[src/rtl/regfile_wb_arbiter.sv]
// regfile_wb_arbiter: write-back arbiter for the register file's single
// write port. Three producers (0 = ALU, 1 = load, 2 = link/exception)
// compete over valid/ready; at most one is granted per cycle and the
// winner is registered onto D_En/D_Addr/D.
// Optional feature macro: WB_RR_EN
//   defined   -> round-robin arbitration starting after last_grant
//   undefined -> fixed priority 0 > 1 > 2 (last_grant only records)
module regfile_wb_arbiter #(
    parameter int DW = 32,
    parameter int AW = 5,
    parameter int CW = 16
) (
    input  logic          clk,
    input  logic          reset,
    input  logic          wb_stall,
    input  logic [2:0]    req_valid,
    output logic [2:0]    req_ready,
    input  logic [AW-1:0] req_addr0,
    input  logic [AW-1:0] req_addr1,
    input  logic [AW-1:0] req_addr2,
    input  logic [DW-1:0] req_data0,
    input  logic [DW-1:0] req_data1,
    input  logic [DW-1:0] req_data2,
    output logic          D_En,
    output logic [AW-1:0] D_Addr,
    output logic [DW-1:0] D,
    output logic [CW-1:0] contention_cnt,
    output logic [1:0]    last_grant
);

    typedef struct packed {
        logic [AW-1:0] addr;
        logic [DW-1:0] data;
    } wb_req_t;

    wb_req_t    reqs [3];
    wb_req_t    win_req;
    logic [1:0] start;
    logic [1:0] win_idx;
    logic [2:0] grant;
    logic       xfer;
    logic       multi;

    assign reqs[0] = '{addr: req_addr0, data: req_data0};
    assign reqs[1] = '{addr: req_addr1, data: req_data1};
    assign reqs[2] = '{addr: req_addr2, data: req_data2};

`ifdef WB_RR_EN
    // Search begins one past the most recent winner, wrapping mod 3.
    assign start = (last_grant == 2'd2) ? 2'd0 : last_grant + 2'd1;
`else
    // Fixed priority: requester 0 always searched first.
    assign start = 2'd0;
`endif

    // Pick the first valid requester in search order; stall/reset mask all grants.
    always_comb begin
        logic [2:0] sum;
        logic [1:0] idx;
        logic       found;
        grant   = '0;
        win_idx = 2'd0;
        found   = 1'b0;
        for (int k = 0; k < 3; k++) begin
            sum = {1'b0, start} + 3'(k);
            idx = (sum >= 3'd3) ? 2'(sum - 3'd3) : sum[1:0];
            if (!found && req_valid[idx]) begin
                grant[idx] = 1'b1;
                win_idx    = idx;
                found      = 1'b1;
            end
        end
        if (reset || wb_stall) begin
            grant = '0;
        end
    end

    assign req_ready = grant;
    assign xfer      = |grant;
    assign win_req   = reqs[win_idx];
    assign multi     = (req_valid[0] & req_valid[1]) |
                       (req_valid[0] & req_valid[2]) |
                       (req_valid[1] & req_valid[2]);

    // Remember the winner; reset value 2 gives requester 0 first turn.
    always_ff @(posedge clk or posedge reset) begin
        if (reset) begin
            last_grant <= 2'd2;
        end else if (xfer) begin
            last_grant <= win_idx;
        end
    end

    // Register the granted write; R0 writes are consumed but not enabled.
    always_ff @(posedge clk or posedge reset) begin
        if (reset) begin
            D_En   <= 1'b0;
            D_Addr <= '0;
            D      <= '0;
        end else if (xfer) begin
            D_En   <= |win_req.addr;
            D_Addr <= win_req.addr;
            D      <= win_req.data;
        end else begin
            D_En   <= 1'b0;
        end
    end

    // Count cycles with 2+ valid requesters (stalled cycles too), saturating.
    always_ff @(posedge clk or posedge reset) begin
        if (reset) begin
            contention_cnt <= '0;
        end else if (multi && (contention_cnt != {CW{1'b1}})) begin
            contention_cnt <= contention_cnt + 1'b1;
        end
    end

endmodule
[config.mk]
export PLATFORM = asap7
export DESIGN_NAME = regfile_wb_arbiter
export DESIGN_NICKNAME = d
export VERILOG_FILES = /design/src/rtl/regfile_wb_arbiter.sv
export SDC_FILE = /design/constraint.sdc
export NUM_CORES = 1
export LEC_CHECK = 0
export ABC_AREA = 0
export BUFFER_PORTS_ARGS = -buffer_cell BUFx2_ASAP7_75t_R
export CORE_ASPECT_RATIO = 0.9
export CORE_MARGIN = 1
export CORE_UTILIZATION = 45
export CORNER = BC
export DETAILED_ROUTE_END_ITERATION = 10
export GPL_ROUTABILITY_DRIVEN = 0
export PLACE_DENSITY_LB_ADDON = 0.05
export SETUP_SLACK_MARGIN = 15.0
export SYNTH_ARGS = -nofsm -noshare
export SYNTH_HDL_FRONTEND = slang
export SYNTH_SLANG_ARGS = --single-unit
[constraint.sdc]
# times in ps, capacitances in fF
create_clock -name clk -period 559 [get_ports clk]
set_input_delay 83.85 -clock clk [delete_from_list [all_inputs] [get_ports clk]]
set_output_delay 83.85 -clock clk [all_outputs]
set_load 3 [all_outputs]
# Yosys cells after proc, flatten, opt, wreduce, memory -nomap -nowiden

Index checks and enable logic that the tools add are counted.
W data, S select, Z words.

Mux-type cells: 12
Magnitude comparators: 1
$add $sub $neg: 1
Reductions and logical operators: 8
Bitwise logic cells: 6
Eq/ne operators: 1

Operators with widths:

| operator                | count |
|---|---|
| $bmux W37 S2            | 1 |
| $mux W37                | 2 |
| $add A16 B1 Y16 const B | 1 |
| $ne A16 B16 Y1 const B  | 1 |
| $mux W3                 | 2 |
| $mux W1                 | 5 |
| $reduce_or A5 Y1        | 1 |
| $mux W2                 | 2 |
| $and A1 B1 Y1           | 3 |
| $ge A3 B3 Y1 const B    | 1 |
| $logic_and A1 B1 Y1     | 3 |
| $not A2 Y3              | 1 |
| $reduce_or A3 Y1        | 1 |
| $logic_not A1 Y1        | 2 |
| $or A1 B1 Y1            | 2 |
| $logic_or A1 B1 Y1      | 1 |

Register bits: 56
Output and inout bits: 59
Input bits: 117
Logic and storage cells: 34

# Depth between registers and ports, before layout

Gate-level depths: netlist of the first run.

Word-level depth: 13
Gate-level depth with buffers: 8
Mapped depth without buffers: 5

# Worst setup path after synthesis of the first run

Ideal clock, no wire load.

Path kind: input to output
Start point: input req_valid[0]
End point: output req_ready[1]
Buffers on the path: 2
Path slack: 286.2 ps
Stages: 6
Data required time: 475.2 ps
Arrival: 189.0 ps
Path through: BUFx6f -> INVx2 -> NAND2x1 -> BUFx2 -> OR3x1 -> INVx1

Word-level cells in the longest chain between the ends: 6

Ends and longest elaborated chain:

| element             | RTL line | text |
|---|---|---|
| from (decl)         | 16       | `input logic [2:0] req_valid,` |
| $mux W1             | 67       | `if (!found && req_valid[idx]) begin` |
| $logic_not A1 Y1    | 67       |  |
| $logic_and A1 B1 Y1 | 67       |  |
| $mux W2             | 67       |  |
| $mux W3             | 67       |  |
| $mux W3             | 73       | `if (reset \|\| wb_stall) begin` |
| to (decl)           | 17       | `output logic [2:0] req_ready,` |

Every way passes these cells.

# Final worst setup path of the first run

Ends and elaborated chain as after synthesis.

==> flow_summary.toml, run 1 <==
[status]
status = "finished clean"

[min_path]
min_delay_path_depth = 1
hp-class = "reg2reg"
hold_end = "last_grant[0]"
min_from = "last_grant[0]"

[sta]
skew_ps = 3.09
tightest_slew_ps = 271
hold_viol_final = 0
setup_slack_ps = 203
tns_ps = 0
grt_setup_unrepaired = "no"
max_clock_freq_mhz = 2810
slew_headroom_pct = 15.4
finalCritPeriodShare_pct = 63.6
min_period_ps = 356
drv_slew = 0
finalSetupViolations = 0

[global_routing]
grtUsageTotal_pct = 9.39
grt.m4_usage_pct = 4.17
overflow = 0
m3_usage_pct = 18.3
m2_usage_pct = 19.7
top_usage_layer = "M2"
grt_max_degree = 78
grt_pass1_wl_um = 2010
grt_pass1_vias = 4589

[drt]
wl_per_cell_um = 1.75
dr.first_iter.drc_count = 75
num_vias = 4481
routed_via_density = 6.26
ant_nets = 0
drt_pass1_iterations = 2
drc = 0
routed_wirelength_um = 1250

[cts]
cts_resized = 0
cts_max_level = 2
clk_latency_ps = 46
numClockSinks = 56
cts_hold_buf = 0
numCtsBuffers = 5
cts_tree = "done"
path_clk_slew_ps = 24
clockRootBuffer = "BUFx4"
clock_path_buffers = 2
post-cts-setup-buffer-count = 0

[worst_setup_path]
cp-start-kind = "input port"
cpPeakStageDelay_ps = 49
cp_max_fo = 43
r2r.worst_path.cells = 5
worstPathRequired_ps = 475
cp_common_cell = "BUFx2"
crit_arrival_ps = 272
timing.rr.start = "contention_cnt[5]"
worstPathCellList = "BUFx2 -> INVx2 -> NAND2x1 -> BUFx3 -> OR3x1 -> INVx1 -> BUFx2"
end_kind = "primary output"
r2r_end = "contention_cnt[1]"
critical_path_class = "in2out"
r2r_slack_ps = 359
critPathSlowestCell = "INVx2"

[pwr]
clkPwrFrac_pct = 15.8
p_seq_share_pct = 41.5
internal_power_mw = 0.305
power_switching_mw = 0.197
comb_power_share_pct = 42.6
p_leak_nw = 34.6
peakVddDrop_uv = 2350
powerDensity_mw_per_mm2 = 7280
swShare_pct = 39.2

[synth]
yosys-top-cells-count = "AO21x1 (101), INVx1 (62), DFFASRHQNx1 (56)"
synthDistinctLibCells = 27
postSynthCellCount = 431
synth_ff_type = "DFFASRHQNx1"
seq_area_frac_synth_pct = 40.3
async_flop_share_pct = 100
netlist.area_leader.share_pct = 40.3
yosysMostFrequentCell = "AO21x1"
syn_area_per_cell_um2 = 0.122
synth_top_area_cell = "DFFASRHQNx1"
ys_ff_latch = 56
synth_area_um2 = 52.7
yosysWarningCount = 1
synth.area.top_cells = "DFFASRHQNx1 (40%), AO21x1 (17%), NOR2x1 (7.0%)"

[floorplan]
rows = 37
core-area_um2 = 113
die_h_um = 12.3
pin_count = 176
die_area_um2 = 165
start_util_pct = 46.6
die_x_um = 13.4

[placed_design]
post-place-ws_ps = 210
io_buffer_count = 175
dp_hpwl_um = 978

[cells_and_area]
nets = 758
multi_input_area_um2 = 26.3
antenna_cells = 0
fin_util_pct = 60.9
drive_gt1_share_pct = 37.2
area_growth_pct = 30.8
fill_cells = 708
regArea_um2 = 21.2

[job]
cap_violations = 0
final cells by class:
class	instances	area share, %
Tap cell	74	3.13
Clock inverter	3	0.740
Clock buffer	5	0.740
Timing Repair Buffer	178	18.9
Sequential cell	56	30.8
Multi-Input combinational cell	281	38.2
Inverter	63	4.02
Tie cell	56	3.55
worst max-delay path, delay by kind of cell:
| family | cells | cell delay, ps |
|---|---|---|
| and+or+nand+nor | 2 | 42 |
| buffers and inverters | 5 | 130 |
sequential cells by signal, summed over array words and instances, names as in the netlist:
signal / cells
last_grant: 2
D_En: 1
D_Addr: 5
contention_cnt: 16
D: 32
power by group through the flow:
stage | clock network (mW) | logic (mW) | registers, mW
floorplan | 0 | 0.155 | 0.205
global placement | 0 | 0.214 | 0.212
detailed placement | 0 | 0.216 | 0.213
CTS | 0.0810 | 0.216 | 0.209
global route | 0.0851 | 0.225 | 0.212
finish | 0.0796 | 0.214 | 0.209
worst max-delay path by stage:
stage	startpoint	end	slack [ps]	cells after the start
CTS	req_valid[0]	req_ready[1]	210	7
detailed placement	req_valid[0]	req_ready[1]	210	7
global placement	req_valid[0]	req_ready[1]	211	7
global route	req_valid[0]	req_ready[1]	193	7
finish	req_valid[0]	req_ready[1]	203	7
floorplan	req_valid[0]	req_ready[1]	286	6
cell families after synthesis:
family                     Yosys count  synth area share [%]
AOI/OAI and AO/OA                  114                  19.6
xor gates and xnor gates            13                  4.23
adders and majority gates            1                 0.249
buffers and inverters               93                  9.73
DFF                                 56                  40.3
other                                1                0.0829
and+or+nand+nor                    153                  25.9
stage by stage:
step,std cells,cell area [µm²],power (mW),hold WS [ps]
6_report,716,69.0,0.502,39.4
5_1_grt,716,69.0,0.522,41.0
4_1_cts,716,69.0,0.506,39.5
3_5_place_dp,708,68.0,0.428,38.3
3_3_place_gp,708,68.0,0.426,39.3
2_1_floorplan,486,55.1,0.360,37.0
cells in the final DEF, fill, tap and decap left out:
cell type	netlist	routed
CKINVDCx5p33	0	1
OR4x1	8	8
BUFx2	24	175
INVx4	0	1
NOR2x1	42	42
AO21x1	101	101
NAND2x1	1	1
TIEHIx1	1	56
INVx5	0	1
BUFx4	0	5
AND3x1	38	38
INVx1	62	62
BUFx3	4	3
AND3x2	1	1
OR2x2	2	2
INVx2	1	1
OA22x2	1	1
OAI21x1	4	4
AND4x1	6	6
XNOR2x1	10	10
OA21x2	3	3
XNOR2x2	3	3
DFFASRHQNx1	56	56
AOI21x1	1	1
OR3x1	13	13
AO32x1	4	4
OR5x1	1	1
MAJx2	1	1
AND2x2	41	41
routing by layer:
layer / up-vias / routed length (µm)
M1: 1756 / -
M4: 115 / 144
M5: 0 / 103
M2: 2298 / 441
M3: 312 / 562
M6: 0 / 0
M7: - / 0
(Power assumes the default switching activity.)
==> run 2, diff against run 1 <==
- clock period: 559 -> 345 ps (I/O delays scaled with it)
==> run 2 against run 1 <==
- highest routed layer unchanged
- non-clock buffer count up 4
- register-to-register slack worse by 210 ps
- die area did not move
- largest cell class unchanged
- via count fell by 0.22%
- sequential power increased by 62%
- flip-flop and latch count stayed put
- routed wire length rose by 2.2%
- final cell count rose by 0.56%
- setup slack worse by 82 ps
- critical path depth is 2 lower
- critical endpoint is now req_ready[2]
- power up 65%
- design area rose by 0.49%
==> flow_summary.toml, run 2 (synthesized netlist as in run 1, its figures left out) <==
[status]
status = "finished clean"

[drt]
routed_wirelength_um = 1280
drt_pass1_iterations = 3
dr.first_iter.drc_count = 103
wl_per_cell_um = 1.78
routed_via_density = 6.21
ant_nets = 0
num_vias = 4471
drc = 0

[global_routing]
overflow = 0
grtUsageTotal_pct = 9.50
grt_pass1_vias = 4494
grt_pass1_wl_um = 2010
grt_max_degree = 69

[min_path]
hold_end = "last_grant[0]"
min_delay_path_depth = 3
hp-class = "in2reg"
min_from = "wb_stall"

[sta]
skew_ps = 3.07
min_period_ps = 223
tns_ps = 0
drv_slew = 0
setup_slack_ps = 122
finalCritPeriodShare_pct = 64.7
max_clock_freq_mhz = 4480
tightest_slew_ps = 170
grt_setup_unrepaired = "no"
slew_headroom_pct = 47.0
hold_viol_final = 0
finalSetupViolations = 0

[floorplan]
pin_count = 176
die_h_um = 12.3
core-area_um2 = 113
rows = 37
start_util_pct = 46.6
die_x_um = 13.4
die_area_um2 = 165

[worst_setup_path]
end_kind = "primary output"
r2r_end = "contention_cnt[1]"
r2r_slack_ps = 145
r2r.worst_path.cells = 5
crit_arrival_ps = 172
timing.rr.start = "contention_cnt[6]"
cp_max_fo = 21
critical_path_class = "in2out"
worstPathRequired_ps = 293
cp-start-kind = "input port"

[placed_design]
dp_hpwl_um = 991
io_buffer_count = 175
place_inst = 712
post-place-ws_ps = 108

[cts]
clockRootBuffer = "BUFx4"
numClockSinks = 56
clock_path_buffers = 2
post-cts-setup-buffer-count = 0
cts_tree = "done"
cts_hold_buf = 0
cts_resized = 0
numCtsBuffers = 5
clk_latency_ps = 46
path_clk_slew_ps = 24
cts_max_level = 2

[cells_and_area]
top_register = "D"
instances_no_fill = 720
reg_top3 = "D x32, contention_cnt x16, D_Addr x5"
fin_util_pct = 61.2
nets = 762
drive_gt1_share_pct = 37.6
antenna_cells = 0
area_growth_pct = 31.4
most-common-layout-cells = "BUFx2 (175), AO21x1 (101), INVx1 (62)"
layout_commonest_cell = "BUFx2"
largest_register_ffs = 32

[pwr]
powerDensity_mw_per_mm2 = 11900
peakVddDrop_uv = 3320
p_leak_nw = 35.1
p_total_mw = 0.828

[job]
cap_violations = 0
run 2: critical path: stages:
cell and delay, ps:
BUFx2 29, INVx1 27, AND3x1 25, AND2x2 18
BUFx2 17
run 2: area by class of cell:
cell class              instances  area, µm²
clock inverters                 2      0.204
clock buffers                   6      0.744
multi-input cells             281       26.3
inverters                      63       2.77
flip-flops and latches         56       21.2
well taps                      74       2.16
repair buffers                182       13.4
fillers                       697       44.0
tie cells                      56       2.45
run 2: worst max path at each step:
| stage | start | cells after the start | to |
|---|---|---|---|
| after global placement | req_valid[0] | 7 | D_En |
| after global routing | req_valid[1] | 5 | req_ready[2] |
| after CTS | req_valid[1] | 5 | req_ready[2] |
| after detailed placement | req_valid[0] | 7 | D_En |
| final | req_valid[1] | 5 | req_ready[2] |
| after floorplan | req_valid[0] | 6 | req_ready[1] |
run 2: per-stage QoR:
step	cell area, µm²	hold WS [ps]
floorplan	55.1	37.0
global placement	68.4	38.3
detailed placement	68.4	39.3
CTS	69.3	20.6
global route	69.3	19.9
finish	69.3	21.6
run 2: metal layers:
metal  vias up  routed length [µm]  GRT usage (%)
M6           0                   0              0
M7           -                   0              0
M4         115                 107           3.42
M3         291                 554           17.1
M5           0                 133           6.09
M1        1764                   -              -
M2        2301                 484           20.8
run 2: where the power goes:
group	internal [mW]	switching (mW)	leakage [nW]
logic	0.175	0.172	27.9
registers	0.277	0.0611	6.40
clock network	0.0597	0.0844	0.772
==> run 3, diff against run 2 <==
- clock period: 345 -> 230 ps (I/O delays scaled with it)
==> run 3 against run 2 <==
- sequential power is 46% higher
- register-to-register slack worse by 120 ps
- clock skew is 0.46 ps higher
- utilization is 0.72 points higher
==> flow_summary.toml, run 3 (synthesized netlist as in run 1, its figures left out) <==
[status]
status = "finished clean"

[job]
cap_violations = 0

[worst_setup_path]
cp_common_cell = "BUFx2"
crit_family = "buffers and inverters"
r2r.worst_path.cells = 5
timing.rr.start = "contention_cnt[6]"
worstPathCellList = "BUFx2 -> INVx1 -> AND3x1 -> BUFx3 -> AND2x2 -> BUFx2"
r2r_end = "contention_cnt[4]"
worstPathRequired_ps = 196
critical_path_class = "in2out"
cp_max_fo = 19
critPathBufInv = 4
cpPeakStageDelay_ps = 28
critPathSlowestCell = "BUFx2"
end_kind = "primary output"
r2r_slack_ps = 28
cp-start-kind = "input port"
crit_arrival_ps = 171

[pwr]
powerDensity_mw_per_mm2 = 17700
peakVddDrop_uv = 4980
p_leak_nw = 35.7
p_total_mw = 1.24

[min_path]
min_delay_path_depth = 3
min_from = "wb_stall"
hp-class = "in2reg"
hold_end = "last_grant[0]"

[floorplan]
core-area_um2 = 113
start_util_pct = 46.6
die_area_um2 = 165
pin_count = 176
die_x_um = 13.4
die_h_um = 12.3
rows = 37

[cts]
post-cts-setup-buffer-count = 0
cts_max_level = 2
cts_tree = "done"
numClockSinks = 56
clockRootBuffer = "BUFx4"
numCtsBuffers = 5
clk_latency_ps = 47
clock_path_buffers = 2
path_clk_slew_ps = 25

[global_routing]
grt_pass1_wl_um = 2070
grtUsageTotal_pct = 9.84
grt_max_degree = 56
overflow = 0
grt_pass1_vias = 4569

[sta]
skew_ps = 3.53
drv_slew = 0
hold_viol_final = 0
tns_ps = 0
max_clock_freq_mhz = 4880
slew_headroom_pct = 66.8
tightest_slew_ps = 106
finalSetupViolations = 0
min_period_ps = 205
finalCritPeriodShare_pct = 89.2
grt_setup_unrepaired = "no"

[drt]
m2_length_um = 464
routed_via_density = 6.27
routed_wirelength_um = 1300
top_layer_used = "M5"
wl_per_cell_um = 1.78
dr_wl_m4_um = 130
dr.first_iter.drc_count = 99
wl_m3_um = 574
num_vias = 4561
drc = 0
drt_pass1_iterations = 4
ant_nets = 0

[cells_and_area]
largest_register_ffs = 32
reg_top3 = "D x32, contention_cnt x16, D_Addr x5"
multi_input_area_um2 = 26.3
nets = 769
regArea_um2 = 21.2
area_growth_pct = 33.0
top_register = "D"
most-common-layout-cells = "BUFx2 (176), AO21x1 (101), INVx1 (62)"
layout_commonest_cell = "BUFx2"
fill_cells = 680
antenna_cells = 0
drive_gt1_share_pct = 38.3

[placed_design]
io_buffer_count = 175
dp_hpwl_um = 1040
run 3: cell types whose count changed in the layout (fill, tap and decap cells not counted), sizes merged:
cell	delta
BUF	+6
CKINVDC	+1
run 3: metal layers:
metal / vias up / GRT usage, %
M7: - / 0
M6: 0 / 0
M5: 0 / 5.76
M4: 119 / 3.81
M3: 321 / 18.4
M2: 2344 / 20.9
M1: 1777 / -
run 3: worst max path at each step:
stage               depth (start not counted)              start  slack (ps)                  to
floorplan                                   5  contention_cnt[6]          44  contention_cnt[14]
global placement                            7       req_valid[0]          24                D_En
detailed placement                          7       req_valid[0]          21                D_En
CTS                                         7       req_valid[0]          22        req_ready[1]
global route                                6       req_valid[1]          20        req_ready[2]
finish                                      6       req_valid[1]          25        req_ready[2]
run 3: worst min-delay path: stages:
cell	delay, ps
BUFx2	11
OR3x1	13
OAI21x1	6
run 3: power by group:
| group | internal, mW | leakage [nW] | switching, mW |
|---|---|---|---|
| registers | 0.415 | 6.40 | 0.0779 |
| clock network | 0.0649 | 0.638 | 0.134 |
| logic | 0.272 | 28.7 | 0.276 |
| total | 0.751 | 35.7 | 0.488 |
run 3: through the flow:
stage	cell area, µm²	setup WS, ps	hold slack (ps)	util [%]	std cells
finish	70.1	24.9	3.62	61.9	727
global route	70.1	19.9	2.61	61.9	727
CTS	70.1	22.4	2.28	61.9	727
detailed placement	69.0	21.1	39.0	60.9	718
floorplan	55.1	44.2	37.0	-	486
global placement	69.0	24.1	38.1	60.9	718
run 3: final cells by class:
class | count | area share (%)
Multi-Input combinational cell | 281 | 37.5
Clock inverter | 3 | 0.748
Inverter | 63 | 3.97
Timing Repair Buffer | 189 | 20.2
Sequential cell | 56 | 30.3
Tap cell | 74 | 3.08
Tie cell | 56 | 3.49
Clock buffer | 5 | 0.728
run 3: what timing repair did:
item,in CTS,in global routing
setup endpoints to repair,0,1
resized for setup,0,1
hold endpoints to repair,1,0
hold buffers,1,0
